--- config.mk ---
export PLATFORM = ihp-sg13g2
export DESIGN_NAME = flag_register_flat
export DESIGN_NICKNAME = d
export VERILOG_FILES = /design/src/rtl/flag_register_if.sv /design/src/rtl/flag_register.sv /design/src/flat_wrapper.sv
export SDC_FILE = /design/constraint.sdc
export NUM_CORES = 1
export LEC_CHECK = 0
export BUFFER_PORTS_ARGS = -buffer_cell sg13g2_buf_2
export CAP_MARGIN = 10
export CORE_AREA = 18 18 81 84
export CTS_BUF_LIST = sg13g2_buf_16
export DETAILED_ROUTE_END_ITERATION = 8
export DIE_AREA = 0 0 99 102
export SLEW_MARGIN = 20
export SYNTH_ARGS = -nofsm -noshare
export SYNTH_HDL_FRONTEND = slang
export SYNTH_SLANG_ARGS = --single-unit
export TNS_END_PERCENT = 100
--- constraint.sdc ---
create_clock -name clk -period 1.29 [get_ports clk]
set_input_delay 0.258 -clock clk [delete_from_list [all_inputs] [get_ports clk]]
set_output_delay 0.258 -clock clk [all_outputs]
set_load 0.02 [all_outputs]
--- src/rtl/flag_register_if.sv ---
// Bus between the 8088 execution unit decode/ALU/stack paths and the FLAGS register.
// The master drives strobes and load data; the slave (flag_register) returns FLAGS state.
interface flag_register_if;
  logic        RSTCF;
  logic        RSTDF;
  logic        RSTIF;
  logic        SETCF;
  logic        SETDF;
  logic        SETIF;
  logic        TOGCF;
  logic        alu_we;
  logic [5:0]  alu_mask;
  logic [5:0]  alu_flags;
  logic        sahf_we;
  logic [7:0]  ah_in;
  logic        popf_we;
  logic [15:0] popf_data;
  logic        int_ack;
  logic        instr_done;
  logic [15:0] flags;
  logic        int_enable;
  logic        trap_req;

  modport master (
    output RSTCF, RSTDF, RSTIF, SETCF, SETDF, SETIF, TOGCF,
    output alu_we, alu_mask, alu_flags, sahf_we, ah_in, popf_we, popf_data,
    output int_ack, instr_done,
    input  flags, int_enable, trap_req
  );

  modport slave (
    input  RSTCF, RSTDF, RSTIF, SETCF, SETDF, SETIF, TOGCF,
    input  alu_we, alu_mask, alu_flags, sahf_we, ah_in, popf_we, popf_data,
    input  int_ack, instr_done,
    output flags, int_enable, trap_req
  );
endinterface

--- src/rtl/flag_register.sv ---
// 8088 architectural FLAGS register with STI interrupt shadow and single-step trap.
// Optional macro FLAGS_STI_SHADOW_EN enables the one-instruction STI shadow FSM.
module flag_register (
  input  logic             clk,
  input  logic             rst_n,
  flag_register_if.slave   bus
);

  localparam int unsigned CfBit = 0;
  localparam int unsigned TfBit = 8;
  localparam int unsigned IfBit = 9;
  localparam int unsigned DfBit = 10;
  localparam int unsigned OfBit = 11;
  localparam logic [15:0] ResetVal = 16'hF002;

  // FLAGS positions of alu bits 1..4 (PF, AF, ZF, SF); these share SAHF's AH bit positions.
  localparam int unsigned StatPos [4] = '{2, 4, 6, 7};

  logic [15:0] flags_q, flags_d;
  logic        tf_armed_q;
  logic        int_enable;

  // Per-flag priority chains; reserved bits are never written so they keep their reset value.
  always_comb begin
    flags_d = flags_q;

    if (bus.popf_we)                       flags_d[CfBit] = bus.popf_data[CfBit];
    else if (bus.sahf_we)                  flags_d[CfBit] = bus.ah_in[CfBit];
    else if (bus.TOGCF)                    flags_d[CfBit] = ~flags_q[CfBit];
    else if (bus.SETCF)                    flags_d[CfBit] = 1'b1;
    else if (bus.RSTCF)                    flags_d[CfBit] = 1'b0;
    else if (bus.alu_we && bus.alu_mask[0]) flags_d[CfBit] = bus.alu_flags[0];

    for (int i = 1; i < 5; i++) begin
      if (bus.popf_we)                       flags_d[StatPos[i-1]] = bus.popf_data[StatPos[i-1]];
      else if (bus.sahf_we)                  flags_d[StatPos[i-1]] = bus.ah_in[StatPos[i-1]];
      else if (bus.alu_we && bus.alu_mask[i]) flags_d[StatPos[i-1]] = bus.alu_flags[i];
    end

    if (bus.popf_we)                        flags_d[OfBit] = bus.popf_data[OfBit];
    else if (bus.alu_we && bus.alu_mask[5]) flags_d[OfBit] = bus.alu_flags[5];

    if (bus.int_ack)      flags_d[TfBit] = 1'b0;
    else if (bus.popf_we) flags_d[TfBit] = bus.popf_data[TfBit];

    if (bus.int_ack)      flags_d[IfBit] = 1'b0;
    else if (bus.popf_we) flags_d[IfBit] = bus.popf_data[IfBit];
    else if (bus.SETIF)   flags_d[IfBit] = 1'b1;
    else if (bus.RSTIF)   flags_d[IfBit] = 1'b0;

    if (bus.popf_we)      flags_d[DfBit] = bus.popf_data[DfBit];
    else if (bus.SETDF)   flags_d[DfBit] = 1'b1;
    else if (bus.RSTDF)   flags_d[DfBit] = 1'b0;
  end

  always_ff @(posedge clk or negedge rst_n) begin
    if (!rst_n) begin
      flags_q <= ResetVal;
    end else begin
      flags_q <= flags_d;
    end
  end

  // TF is sampled at each boundary so the instruction that sets TF does not itself trap.
  always_ff @(posedge clk or negedge rst_n) begin
    if (!rst_n) begin
      tf_armed_q <= 1'b0;
    end else if (bus.int_ack) begin
      tf_armed_q <= 1'b0;
    end else if (bus.instr_done) begin
      tf_armed_q <= flags_q[TfBit];
    end
  end

`ifdef FLAGS_STI_SHADOW_EN
  typedef enum logic {StIdle, StShadow} sti_state_e;

  sti_state_e state_q, state_d;
  logic       sti_accept;

  assign sti_accept = bus.SETIF && !bus.int_ack && !bus.popf_we;

  always_comb begin
    state_d = state_q;
    case (state_q)
      StIdle: begin
        if (sti_accept && !flags_q[IfBit]) state_d = StShadow;
      end
      StShadow: begin
        // Any boundary seen while in StShadow is necessarily after the entry cycle.
        if (bus.instr_done || bus.RSTIF || bus.int_ack || bus.popf_we) state_d = StIdle;
      end
    endcase
  end

  always_ff @(posedge clk or negedge rst_n) begin
    if (!rst_n) begin
      state_q <= StIdle;
    end else begin
      state_q <= state_d;
    end
  end

  assign int_enable = flags_q[IfBit] && (state_q == StIdle);
`else
  assign int_enable = flags_q[IfBit];
`endif

  assign bus.flags      = flags_q;
  assign bus.int_enable = int_enable;
  assign bus.trap_req   = bus.instr_done & tf_armed_q;

  // Reserved bit positions of the load paths are intentionally ignored.
  logic unused_load_bits;
  assign unused_load_bits = ^{bus.ah_in[5], bus.ah_in[3], bus.ah_in[1],
                              bus.popf_data[15:12], bus.popf_data[5], bus.popf_data[3],
                              bus.popf_data[1]};

endmodule

--- src/flat_wrapper.sv ---
// flat-port wrapper written by rule: the top's interface ports become plain ports
module flag_register_flat 
  (clk, rst_n, bus_RSTCF, bus_RSTDF, bus_RSTIF, bus_SETCF, bus_SETDF, bus_SETIF, bus_TOGCF, bus_alu_we, bus_alu_mask, bus_alu_flags, bus_sahf_we, bus_ah_in, bus_popf_we, bus_popf_data, bus_int_ack, bus_instr_done, bus_flags, bus_int_enable, bus_trap_req);
  flag_register_if bus_i ();
  input  logic clk;
  input  logic rst_n;
  input wire logic [$bits(bus_i.RSTCF)-1:0] bus_RSTCF;
  input wire logic [$bits(bus_i.RSTDF)-1:0] bus_RSTDF;
  input wire logic [$bits(bus_i.RSTIF)-1:0] bus_RSTIF;
  input wire logic [$bits(bus_i.SETCF)-1:0] bus_SETCF;
  input wire logic [$bits(bus_i.SETDF)-1:0] bus_SETDF;
  input wire logic [$bits(bus_i.SETIF)-1:0] bus_SETIF;
  input wire logic [$bits(bus_i.TOGCF)-1:0] bus_TOGCF;
  input wire logic [$bits(bus_i.alu_we)-1:0] bus_alu_we;
  input wire logic [$bits(bus_i.alu_mask)-1:0] bus_alu_mask;
  input wire logic [$bits(bus_i.alu_flags)-1:0] bus_alu_flags;
  input wire logic [$bits(bus_i.sahf_we)-1:0] bus_sahf_we;
  input wire logic [$bits(bus_i.ah_in)-1:0] bus_ah_in;
  input wire logic [$bits(bus_i.popf_we)-1:0] bus_popf_we;
  input wire logic [$bits(bus_i.popf_data)-1:0] bus_popf_data;
  input wire logic [$bits(bus_i.int_ack)-1:0] bus_int_ack;
  input wire logic [$bits(bus_i.instr_done)-1:0] bus_instr_done;
  output wire logic [$bits(bus_i.flags)-1:0] bus_flags;
  output wire logic [$bits(bus_i.int_enable)-1:0] bus_int_enable;
  output wire logic [$bits(bus_i.trap_req)-1:0] bus_trap_req;
  assign bus_i.RSTCF = bus_RSTCF;
  assign bus_i.RSTDF = bus_RSTDF;
  assign bus_i.RSTIF = bus_RSTIF;
  assign bus_i.SETCF = bus_SETCF;
  assign bus_i.SETDF = bus_SETDF;
  assign bus_i.SETIF = bus_SETIF;
  assign bus_i.TOGCF = bus_TOGCF;
  assign bus_i.alu_we = bus_alu_we;
  assign bus_i.alu_mask = bus_alu_mask;
  assign bus_i.alu_flags = bus_alu_flags;
  assign bus_i.sahf_we = bus_sahf_we;
  assign bus_i.ah_in = bus_ah_in;
  assign bus_i.popf_we = bus_popf_we;
  assign bus_i.popf_data = bus_popf_data;
  assign bus_i.int_ack = bus_int_ack;
  assign bus_i.instr_done = bus_instr_done;
  assign bus_flags = bus_i.flags;
  assign bus_int_enable = bus_i.int_enable;
  assign bus_trap_req = bus_i.trap_req;
  flag_register u_core (.clk(clk), .rst_n(rst_n), .bus(bus_i));
endmodule
Word-level counts from Yosys, hierarchy flattened
Cells that the tools add are included.

Output and inout bits: 18. Register bits after elaboration: 10. Bits of input ports: 50. Word-level logic and storage cells: 59.

Bitwise operators: 2. Multiplexer cells: 31. Reductions and logical operators: 16.

Operators with widths (number): 2-to-1 mux 1 bit (31); nonzero test 3 bit (5); logical AND 1 bit (6); nonzero test 2 bit (3); nonzero test 6 bit (1); nonzero test 4 bit (1); AND 1 bit (1); NOT 1 bit (1).

Longest topological paths before layout
Gate-level depths: netlist of run 1.

Word-level depth: 7. Mapped depth: 5. Gate-level depth less buffers: 4.

Least setup slack after synthesis of run 1
No wires, ideal clock.

Path kind: in2reg. Start: input port bus_popf_we. End: register u_core.flags_q[0] (netlist: u_core.bus.flags[0]). Setup slack: 0.496 ns. Arrival time: 0.676 ns. Library setup time: 0.118 ns. Path buffers: 1. Stages: 5. Required time: 1.172 ns. Cell sequence: buf_8 > or2_1 > a221oi_1 > nand2b_1 > mux2_1.

Longest elaborated chain between the ends: 1. Elaborated cells between the ends (all ways): 2. Classes of those cells: 1 x mux; 1 x reduce/logical.

RTL lines: start, declared (RTL line flat_wrapper.sv:19) `input wire logic [$bits(bus_i.popf_we)-1:0] bus_popf_we;`; nonzero test 6 bit (no line) / 2-to-1 mux 1 bit (equally long branches); end signal, assigned (RTL line flag_register.sv:58) `flags_q <= ResetVal;`; end signal, assigned (RTL line flag_register.sv:60) `flags_q <= flags_d;`; end, declared (RTL line flag_register.sv:19) `logic [15:0] flags_q, flags_d;`.

Several ways; a longest one is shown, not always the timed one. A chain may end at the register's enable or synchronous reset.

Worst setup path after layout of run 1
Start: input port bus_instr_done. End: output port bus_trap_req.

Longest elaborated chain between the ends: 1.

RTL lines: start, declared (RTL line flat_wrapper.sv:22) `input wire logic [$bits(bus_i.instr_done)-1:0] bus_instr_done;`; AND 1 bit (RTL line flag_register.sv:111) `assign bus.trap_req = bus.instr_done & tf_armed_q;`; end, declared (RTL line flat_wrapper.sv:25) `output wire logic [$bits(bus_i.trap_req)-1:0] bus_trap_req;`.

No other way between the ends.

==> qor.yml, run 1 <==
status:
  status: "completed"
detailed_routing:
  drc: 0
  drt_iter0_drc: 23
  wl_metal3_um: 1700
  dr_wl_metal4_um: 5
  vias_per_cell: 4.86
  wl_metal2_um: 1410
  vias: 612
  antenna_left: 0
  firstDrtPassIters: 3
  wire_per_inst_um: 24.8
  wl_um: 3120
power_and_ir_drop:
  p_leak_nw: 157
  totalPowerFinal_mw: 1.03
  max-vdd-ir-drop_uv: 4530
  powerDensity_nw_per_um2: 616
hold_path:
  holdPathEnd: "u_core.tf_armed_q$_DFFE_PN0P_"
  hp-start: "bus_int_ack"
  min_path_type: "primary input to flop"
  holdPathStages: 2
sta:
  fin_crit_ns: 0.752
  finalSetupViolCount: 0
  fin_setup_tns_ns: 0
  finalClockSkew_ns: 0.00000827
  timing.final.ws_setup_ns: 0.538
  drv_fanout: 0
  slew_viol_final: 0
  rsz0062_at_grt: "no"
  fmax_ghz: 1.33
  max-slew-margin-rel: 0.934
  finalHoldViolations: 0
  timing.final.crit_share: 0.583
  max_slew.worst_pin.slew_ns: 0.165
floorplan:
  start_util: 0.283
  rows: 17
  die_y_um: 102
  fp.dieW_um: 99
  dieArea_um2: 10100
  boundaryPins: 68
  taps: 0
  core_area_um2: 4010
final_layout:
  diodes: 0
  multi_input_area_um2: 513
  nNetsFinal: 178
  syn_to_final_growth_pct: 47.8
  fillers: 257
  mostFrequentLayoutCells: "50 x buf_2, 12 x nand2_1, 10 x dfrbpq_1"
  regArea_um2: 490
  final_common_cell: "buf_2"
  drive_above_1_share: 0.421
placed_design:
  hpwl_um: 2750
  routabilityCongestion: 0.519
  portBuffers: 50
  dp_worst_setup_slack_ns: 0.415
cts:
  cts-resized-gates: 0
  hold_buffers: 0
  cts_buffer_depth: 2
  path_clk_slew_ns: 0.02
  clkLatencyLatePin_ns: 0.12
  cts_max_level: 1
  cts_buffers: 3
  cts-root-buf: "buf_16"
  cts_sinks: 10
  cts_setup_buffers: 0
  tritoncts: "done"
setup_path:
  cp.arrival_ns: 0.49
  r2r_start: "u_core.bus.flags[0]$_DFFE_PN0P_"
  cp_max_fo: 3
  required_ns: 1.03
  rrSetupSlack_ns: 0.65
  cp-end-kind: "output port"
  cp-start-kind: "primary input"
  worstSetupPathType: "primary input to output port"
  r2r-end: "u_core.bus.flags[0]$_DFFE_PN0P_"
  ff2ff_path_depth: 3
synth:
  ys_seq_area_frac: 0.431
  ys_types: 19
  synth-seq-cells: 10
  yosysTopAreaCell: "dfrbpq_1"
  yosys_warnings: 1
  ys.flop_type: "dfrbpq_1"
  avgSynthCellArea_um2: 15.1
  synth_top_area_frac: 0.431
  yosys-top-cells-area: "dfrbpq_1 43%, mux2_1 11%, nand2_1 7.7%"
  syn_inst: 75
  syn_area_um2: 1140
grt:
  grt_usage: 0.0421
  first_global_vias: 716
  grt_max_degree: 9
  grt_antenna_before_repair: 0
  grt_pass1_wl_um: 4560
  grt_overflow: 0
flow_run:
  cap_violations: 0
[state kept, by name (all words and copies together) (netlist names)]
signal             cells
u_core.tf_armed_q      1
u_core.bus.flags       9
[Yosys cell counts (all sizes together) (2+ instances only)]
cell / instances
nand2b: 8
a21oi: 4
nand2: 12
nor2b: 3
o21ai: 9
nor3: 2
dfrbpq: 10
mux2: 7
buf: 11
[report_power, final]
part           total [mW]  switching (mW)  internal [mW]
Sequential          0.453         0.00809          0.444
Clock               0.434          0.0964          0.338
Combinational       0.147          0.0715         0.0756
[kinds of logic (layout without fill, tap and decap cells)]
logic type / count (synthesis) / after routing / synth area share
buffers and inverters: 12 / 58 / 0.104
AO/OA/AOI/OAI: 15 / 15 / 0.126
other: 2 / 7 / 0.0128
flip-flops: 10 / 10 / 0.431
multiplexers: 7 / 7 / 0.112
AND/OR/NAND/NOR: 29 / 29 / 0.214
[worst max-delay path by stage]
stage / slack [ns] / start / cells past startpoint / to
after floorplan: 0.50 / bus_popf_we / 5 / u_core.bus.flags[0]$_DFFE_PN0P_
final: 0.54 / bus_instr_done / 3 / bus_trap_req
after detailed placement: 0.41 / bus_popf_we / 5 / u_core.bus.flags[0]$_DFFE_PN0P_
after global placement: 0.43 / bus_popf_we / 5 / u_core.bus.flags[0]$_DFFE_PN0P_
after CTS: 0.53 / bus_popf_we / 5 / u_core.bus.flags[0]$_DFFE_PN0P_
after global routing: 0.47 / bus_alu_we / 5 / u_core.bus.flags[7]$_DFFE_PN0P_
[worst max-delay path: stages]
cell and delay, ns:
buf_2 0.06, and2_1 0.08, buf_2 0.09
[area by class of cell]
| cell class | count | share of cell area |
|---|---|---|
| sequential | 10 | 0.292 |
| multi-input combinational | 51 | 0.306 |
| clock buffer | 3 | 0.0811 |
| tie | 7 | 0.0303 |
| inverter | 1 | 0.00324 |
| timing repair buffer | 54 | 0.288 |
[layer usage]
metal | up-vias | share of wire | track usage
Metal5 | - | 0 | 0
Metal4 | 0 | 0.0016 | 0
Metal3 | 2 | 0.55 | 0.0818
Metal2 | 262 | 0.45 | 0.0865
Metal1 | 348 | - | -
[stage by stage]
step                utilization  hold WS, ns  instances  cell area (um^2)
floorplan                     -        0.274         80              1170
CTS                       0.419        0.270        126              1680
global route              0.419        0.282        126              1680
detailed placement        0.385        0.298        123              1540
finish                    0.419        0.270        126              1680
global placement          0.385        0.288        123              1540
No activity file was read; power rests on OpenSTA's default activity.
==> run 2, diff against run 1 <==
clock period = 0.8 ns   (was 1.29 ns; I/O delays follow)
==> qor.yml, run 2 (same netlist as run 1, synthesis figures left out) <==
setup_path:
  cp_max_fo: 3  # unchanged
  path_cells: "a221oi_1, nand2b_1, mux2_1"  # was buf_2, and2_1, buf_2
  required_ns: 0.80  # was 1.03 ns
  cpLargestDelayFamily: "flip-flops"  # was buffers and inverters
  path_buf_inv: 0  # was 2
  rrSetupSlack_ns: 0.14  # was 0.65 ns
  crit_path_top_delay_cell: "dfrbpq_1"  # was buf_2
  cp-start-kind: "flop"  # was primary input
  cp.arrival_ns: 0.66  # was 0.49 ns
  max_stage_delay_ns: 0.19  # was 0.09 ns
  cp-end-kind: "flop"  # was output port
  worstSetupPathType: "flop to flop"  # was primary input to output port
placed_design:
  post_dp_cell_area_um2: 1550  # was 1540 um^2
  hpwl_um: 2790  # was 2750 um
  dp_worst_setup_slack_ns: 0.0233  # was 0.415 ns
  portBuffers: 50  # unchanged
  routabilityCongestion: 0.519  # about the same
sta:
  max_slew.worst_pin.slew_ns: 0.146  # was 0.165 ns
  finalHoldViolations: 0  # unchanged
  slew_viol_final: 0  # unchanged
  max-slew-margin-rel: 0.942  # was 0.934
  drv_fanout: 0  # unchanged
  fmax_ghz: 1.51
  timing.final.crit_share: 0.826
  finalSetupViolCount: 0  # unchanged
  fin_crit_ns: 0.661
  rsz0062_at_grt: "no"  # unchanged
  finalClockSkew_ns: 0.0000314  # was 0.00000827 ns
  timing.final.ws_setup_ns: 0.139  # was 0.538 ns
  fin_setup_tns_ns: 0  # unchanged
power_and_ir_drop:
  powerDensity_nw_per_um2: 991  # was 616 nW/um^2
  p_leak_nw: 156  # was 157 nW
  max-vdd-ir-drop_uv: 2380  # was 4530 uV
cts:
  cts_sinks: 10  # unchanged
  cts_buffers: 3  # unchanged
  hold_buffers: 0  # unchanged
  cts-root-buf: "buf_16"  # unchanged
  cts_max_level: 1  # unchanged
  cts_setup_buffers: 0  # unchanged
  path_clk_slew_ns: 0.02  # about the same
  cts_buffer_depth: 2  # unchanged
  clkLatencyLatePin_ns: 0.12  # about the same
  tritoncts: "done"  # unchanged
  cts-resized-gates: 0  # unchanged
final_layout:
  diodes: 0  # unchanged
  syn_to_final_growth_pct: 48.1  # was 47.8%
  mostFrequentLayoutCells: "52 x buf_2, 12 x nand2_1, 10 x dfrbpq_1"  # was 50 x buf_2, 12 x nand2_1, 10 x dfrbpq_1
  fillers: 260  # was 257
  multi_input_area_um2: 513  # unchanged
  regArea_um2: 490  # unchanged
  fin_area_um2: 1680  # about the same
  final_util: 0.419  # about the same
  drive_above_1_share: 0.437  # was 0.421
  nNetsFinal: 178  # unchanged
  final_common_cell: "buf_2"  # unchanged
  largest_reg_flops: 9  # unchanged
floorplan:
  boundaryPins: 68  # unchanged
  taps: 0  # unchanged
  fp.dieW_um: 99  # unchanged
  die_y_um: 102  # unchanged
  dieArea_um2: 10100  # unchanged
  rows: 17  # unchanged
  core_area_um2: 4010  # unchanged
  start_util: 0.283  # unchanged
flow_run:
  cap_violations: 0  # unchanged
detailed_routing:
  vias_per_cell: 4.82  # was 4.86
  wire_per_inst_um: 25.3  # was 24.8 um
  wl_um: 3190  # was 3120 um
  drc: 0  # unchanged
  drt_iter0_drc: 27  # was 23
  vias: 607  # was 612
  firstDrtPassIters: 4  # was 3
  antenna_left: 0  # unchanged
grt:
  grt_usage: 0.0430  # was 0.0421
  grt_overflow: 0  # unchanged
  grt_antenna_before_repair: 0  # unchanged
  grt_pass1_wl_um: 4620  # was 4560 um
  grt_max_degree: 9  # unchanged
  first_global_vias: 716  # unchanged
status:
  status: "completed"  # unchanged
hold_path:
  min_path_type: "primary input to flop"  # unchanged
run 2: cell count changes in the layout (fill, tap and decap cells not counted):
cell / previous run / this run
buf_1: 4 / 2
buf_2: 50 / 52
run 2: final timing paths:
path                                               endpoint  cells after the start                       startpoint
min                           u_core.tf_armed_q$_DFFE_PN0P_                      2                      bus_int_ack
max in group asynchronous   u_core.bus.flags[0]$_DFFE_PN0P_                      2                            rst_n
min reg2reg                   u_core.tf_armed_q$_DFFE_PN0P_                      2    u_core.tf_armed_q$_DFFE_PN0P_
min in group asynchronous  u_core.bus.flags[11]$_DFFE_PN0P_                      1                            rst_n
max reg2reg                 u_core.bus.flags[0]$_DFFE_PN0P_                      3  u_core.bus.flags[0]$_DFFE_PN0P_
max                         u_core.bus.flags[0]$_DFFE_PN0P_                      3  u_core.bus.flags[0]$_DFFE_PN0P_
run 2: final cells by class:
cell class / count / share of cell area
multi-input combinational: 51 / 0.305
sequential: 10 / 0.291
timing repair buffer: 54 / 0.289
clock buffer: 3 / 0.0809
tie: 7 / 0.0302
inverter: 1 / 0.00324
run 2: worst register-to-register path, stage delays in order (launching register included):
cell      delay, ns
dfrbpq_1       0.19
a221oi_1       0.16
nand2b_1       0.10
mux2_1         0.09
run 2: metal layers:
layer	global-route usage	routed length, um	vias up
Metal1	-	-	345
Metal2	0.0917	1490	260
Metal3	0.0806	1700	2
Metal4	0	6	0
Metal5	0	0	-
run 2: through the flow:
| stage | std cells | hold WS (ns) | total power [mW] |
|---|---|---|---|
| 3_5_place_dp | 123 | 0.293 | 0.973 |
| 2_1_floorplan | 80 | 0.213 | 0.865 |
| 5_1_grt | 126 | 0.169 | 1.72 |
| 6_report | 126 | 0.169 | 1.67 |
| 3_3_place_gp | 123 | 0.288 | 0.968 |
| 4_1_cts | 126 | 0.166 | 1.68 |
run 2: report_power, final:
| group | internal, mW | switching [mW] | total, mW |
|---|---|---|---|
| clock | 0.545 | 0.152 | 0.697 |
| sequential | 0.717 | 0.0137 | 0.731 |
| combinational | 0.123 | 0.116 | 0.239 |
| total | 1.38 | 0.282 | 1.67 |
==> run 3, diff against run 2 <==
ABC_AREA = 1   (was unset)
PLACE_DENSITY = 0.66   (was unset)
==> qor.yml, run 3 <==
final_layout:
  fillers: 277  # was 260
  largest_reg_flops: 9  # unchanged
  fin_cells: 159  # was 126
  drive_above_1_share: 0.358  # was 0.437
  syn_to_final_growth_pct: 47.9  # was 48.1%
  final_util: 0.452  # was 0.419
  mostFrequentLayoutCells: "50 x buf_2, 19 x inv_1, 16 x nand2_1, 16 x nor2_1, 14 x o21ai_1"  # was 52 x buf_2, 12 x nand2_1, 10 x dfrbpq_1
  final_common_cell: "buf_2"  # unchanged
  fin_area_um2: 1810  # was 1680 um^2
  nNetsFinal: 211  # was 178
  diodes: 0  # unchanged
detailed_routing:
  wl_um: 3480  # was 3190 um
  wire_per_inst_um: 21.9  # was 25.3 um
  vias: 736  # was 607
  antenna_left: 0  # unchanged
  firstDrtPassIters: 4  # unchanged
  vias_per_cell: 4.63  # was 4.82
  drt_iter0_drc: 33  # was 27
  drc: 0  # unchanged
cts:
  hold_buffers: 0  # unchanged
  clkLatencyLatePin_ns: 0.12  # about the same
  cts_max_level: 1  # unchanged
  cts_setup_buffers: 0  # unchanged
  tritoncts: "done"  # unchanged
  cts-root-buf: "buf_16"  # unchanged
  cts_sinks: 10  # unchanged
  cts_buffer_depth: 2  # unchanged
  cts_buffers: 3  # unchanged
  cts-resized-gates: 0  # unchanged
  path_clk_slew_ns: 0.02  # about the same
grt:
  first_global_vias: 751  # was 716
  grt_overflow: 0  # unchanged
  grt_pass1_wl_um: 5100  # was 4620 um
  grt_antenna_before_repair: 0  # unchanged
  grt_usage: 0.0481  # was 0.0430
  grt_max_degree: 9  # unchanged
setup_path:
  required_ns: 0.80  # about the same
  cp-start-kind: "primary input"  # was flop
  rrSetupSlack_ns: 0.22  # was 0.14 ns
  worstSetupPathType: "primary input to flop"  # was flop to flop
  crit_path_top_delay_cell: "nor2_2"  # was dfrbpq_1
  max_stage_delay_ns: 0.19  # about the same
  path_cells: "buf_2, nor2_2, nand2_2, nor3_1, a21oi_1"  # was a221oi_1, nand2b_1, mux2_1
  ff2ff_path_depth: 4  # was 3
  cp.arrival_ns: 0.70  # was 0.66 ns
  cp_max_fo: 7  # was 3
  r2r_start: "u_core.bus.flags[0]$_DFFE_PN0P_"  # unchanged
  cp-end-kind: "flop"  # unchanged
  startpoint: "bus_popf_we"  # was u_core.bus.flags[0]$_DFFE_PN0P_
  r2r-end: "u_core.bus.flags[0]$_DFFE_PN0P_"  # unchanged
  critical_path.endpoint: "u_core.bus.flags[0]$_DFFE_PN0P_"  # unchanged
floorplan:
  core_area_um2: 4010  # unchanged
  start_util: 0.306  # was 0.283
  boundaryPins: 68  # unchanged
  fp.dieW_um: 99  # unchanged
  taps: 0  # unchanged
  dieArea_um2: 10100  # unchanged
  die_y_um: 102  # unchanged
  rows: 17  # unchanged
placed_design:
  dp_cells: 156  # was 123
  post_dp_cell_area_um2: 1680  # was 1550 um^2
  dp_worst_setup_slack_ns: -0.0276  # was 0.0233 ns
  portBuffers: 50  # unchanged
  hpwl_um: 3030  # was 2790 um
  routabilityCongestion: 0.508  # was 0.519
power_and_ir_drop:
  powerDensity_nw_per_um2: 929  # was 991 nW/um^2
  intPower_mw: 1.38  # about the same
  max-vdd-ir-drop_uv: 5170  # was 2380 uV
  power.switching_uw: 308  # was 282 uW
  comb_power_share: 0.146  # was 0.144
  p_seq_frac: 0.439  # was 0.438
  sw_frac_of_total: 0.183  # was 0.169
  clock_power_share: 0.416  # was 0.418
  totalPowerFinal_mw: 1.69  # was 1.67 mW
  p_leak_nw: 144  # was 156 nW
sta:
  fmax_ghz: 1.42  # was 1.51 GHz
  fin_crit_ns: 0.702  # was 0.661 ns
  drv_fanout: 0  # unchanged
  slew_viol_final: 0  # unchanged
  max-slew-margin-rel: 0.915  # was 0.942
  fin_hold_ws_ns: 0.194  # was 0.169 ns
  rsz0062_at_grt: "no"  # unchanged
  timing.final.crit_share: 0.877  # was 0.826
  finalClockSkew_ns: 0.00000690  # was 0.0000314 ns
  timing.final.ws_setup_ns: 0.0980  # was 0.139 ns
  finalHoldViolations: 0  # unchanged
  finalSetupViolCount: 0  # unchanged
  max_slew.worst_pin.slew_ns: 0.214  # was 0.146 ns
  fin_setup_tns_ns: 0  # unchanged
flow_run:
  cap_violations: 0  # unchanged
synth:
  syn_area_um2: 1230  # was 1140 um^2
  yosysMostFrequentCell: "inv_1"  # was nand2_1
  synth_top_area_frac: 0.399  # was 0.431
  syn_inst: 106  # was 75
  ys_seq_area_frac: 0.399  # was 0.431
  yosys-top-cells-area: "dfrbpq_1 40%, o21ai_1 10%, nand2_1 9.5%"  # was dfrbpq_1 43%, mux2_1 11%, nand2_1 7.7%
  ys.flop_type: "dfrbpq_1"  # unchanged
  yosys_warnings: 1  # unchanged
  avgSynthCellArea_um2: 11.6  # was 15.1 um^2
  synth-seq-cells: 10  # unchanged
  yosysTopAreaCell: "dfrbpq_1"  # unchanged
  synth_common_cells: "19 x inv_1, 16 x nand2_1, 16 x nor2_1, 14 x o21ai_1, 10 x dfrbpq_1"  # was 12 x nand2_1, 10 x dfrbpq_1, 9 x buf_1, 9 x o21ai_1, 8 x nand2b_1
  ys_types: 19  # unchanged
hold_path:
  min_path_type: "primary input to flop"  # unchanged
status:
  status: "completed"  # unchanged
run 3: cell types whose count changed in the layout (fill, tap and decap cells not counted), moves of 4 or more:
| cell | delta |
|---|---|
| inv_1 | +18 |
| mux2_1 | -7 |
| nand2_1 | +4 |
| nand2b_1 | -5 |
| nand3_1 | +6 |
| nor2_1 | +15 |
| o21ai_1 | +5 |
run 3: worst max-delay path: cells and delay by family:
kind | cells | cell delay [ns]
compound gates | 1 | 0.05
buf+inv | 1 | 0.07
simple gates | 3 | 0.42
run 3: power groups by stage:
stage	Combinational [mW]	Clock, mW	Sequential [mW]
CTS	0.247	0.709	0.740
finish	0.246	0.700	0.739
floorplan	0.0989	0	0.765
global placement	0.241	0	0.742
detailed placement	0.246	0	0.743
global route	0.273	0.730	0.744
run 3: cells by family after synthesis:
logic type / count (synthesis) / synth area share
AOI/OAI and AO/OA: 18 / 0.136
buffers and inverters: 29 / 0.148
and+or+nand+nor: 47 / 0.305
other: 2 / 0.0118
DFF: 10 / 0.399
run 3: layout make-up:
| cell class | count | area [um^2] | area share |
|---|---|---|---|
| multi-input cells | 65 | 541 | 0.298 |
| flip-flops and latches | 10 | 490 | 0.270 |
| repair buffers | 54 | 483 | 0.266 |
| clock buffers | 3 | 136 | 0.0750 |
| inverters | 20 | 114 | 0.0630 |
| tie cells | 7 | 50.8 | 0.0280 |
run 3: per-layer routing:
layer | up-vias | wire (um) | global-route usage
Metal1 | 428 | - | -
Metal2 | 296 | 2010 | 0.131
Metal3 | 12 | 1430 | 0.0680
Metal4 | 0 | 42 | 0
Metal5 | - | 0 | 0
run 3: worst min-delay path by stage:
stage	end	cells after the start	start
final	u_core.tf_armed_q$_DFFE_PN0P_	2	bus_instr_done
after global routing	u_core.tf_armed_q$_DFFE_PN0P_	2	bus_instr_done
after CTS	u_core.tf_armed_q$_DFFE_PN0P_	2	bus_instr_done
after detailed placement	u_core.bus.flags[10]$_DFFE_PN0P_	2	u_core.bus.flags[10]$_DFFE_PN0P_
after global placement	u_core.bus.flags[10]$_DFFE_PN0P_	2	u_core.bus.flags[10]$_DFFE_PN0P_
after floorplan	u_core.tf_armed_q$_DFFE_PN0P_	1	bus_instr_done
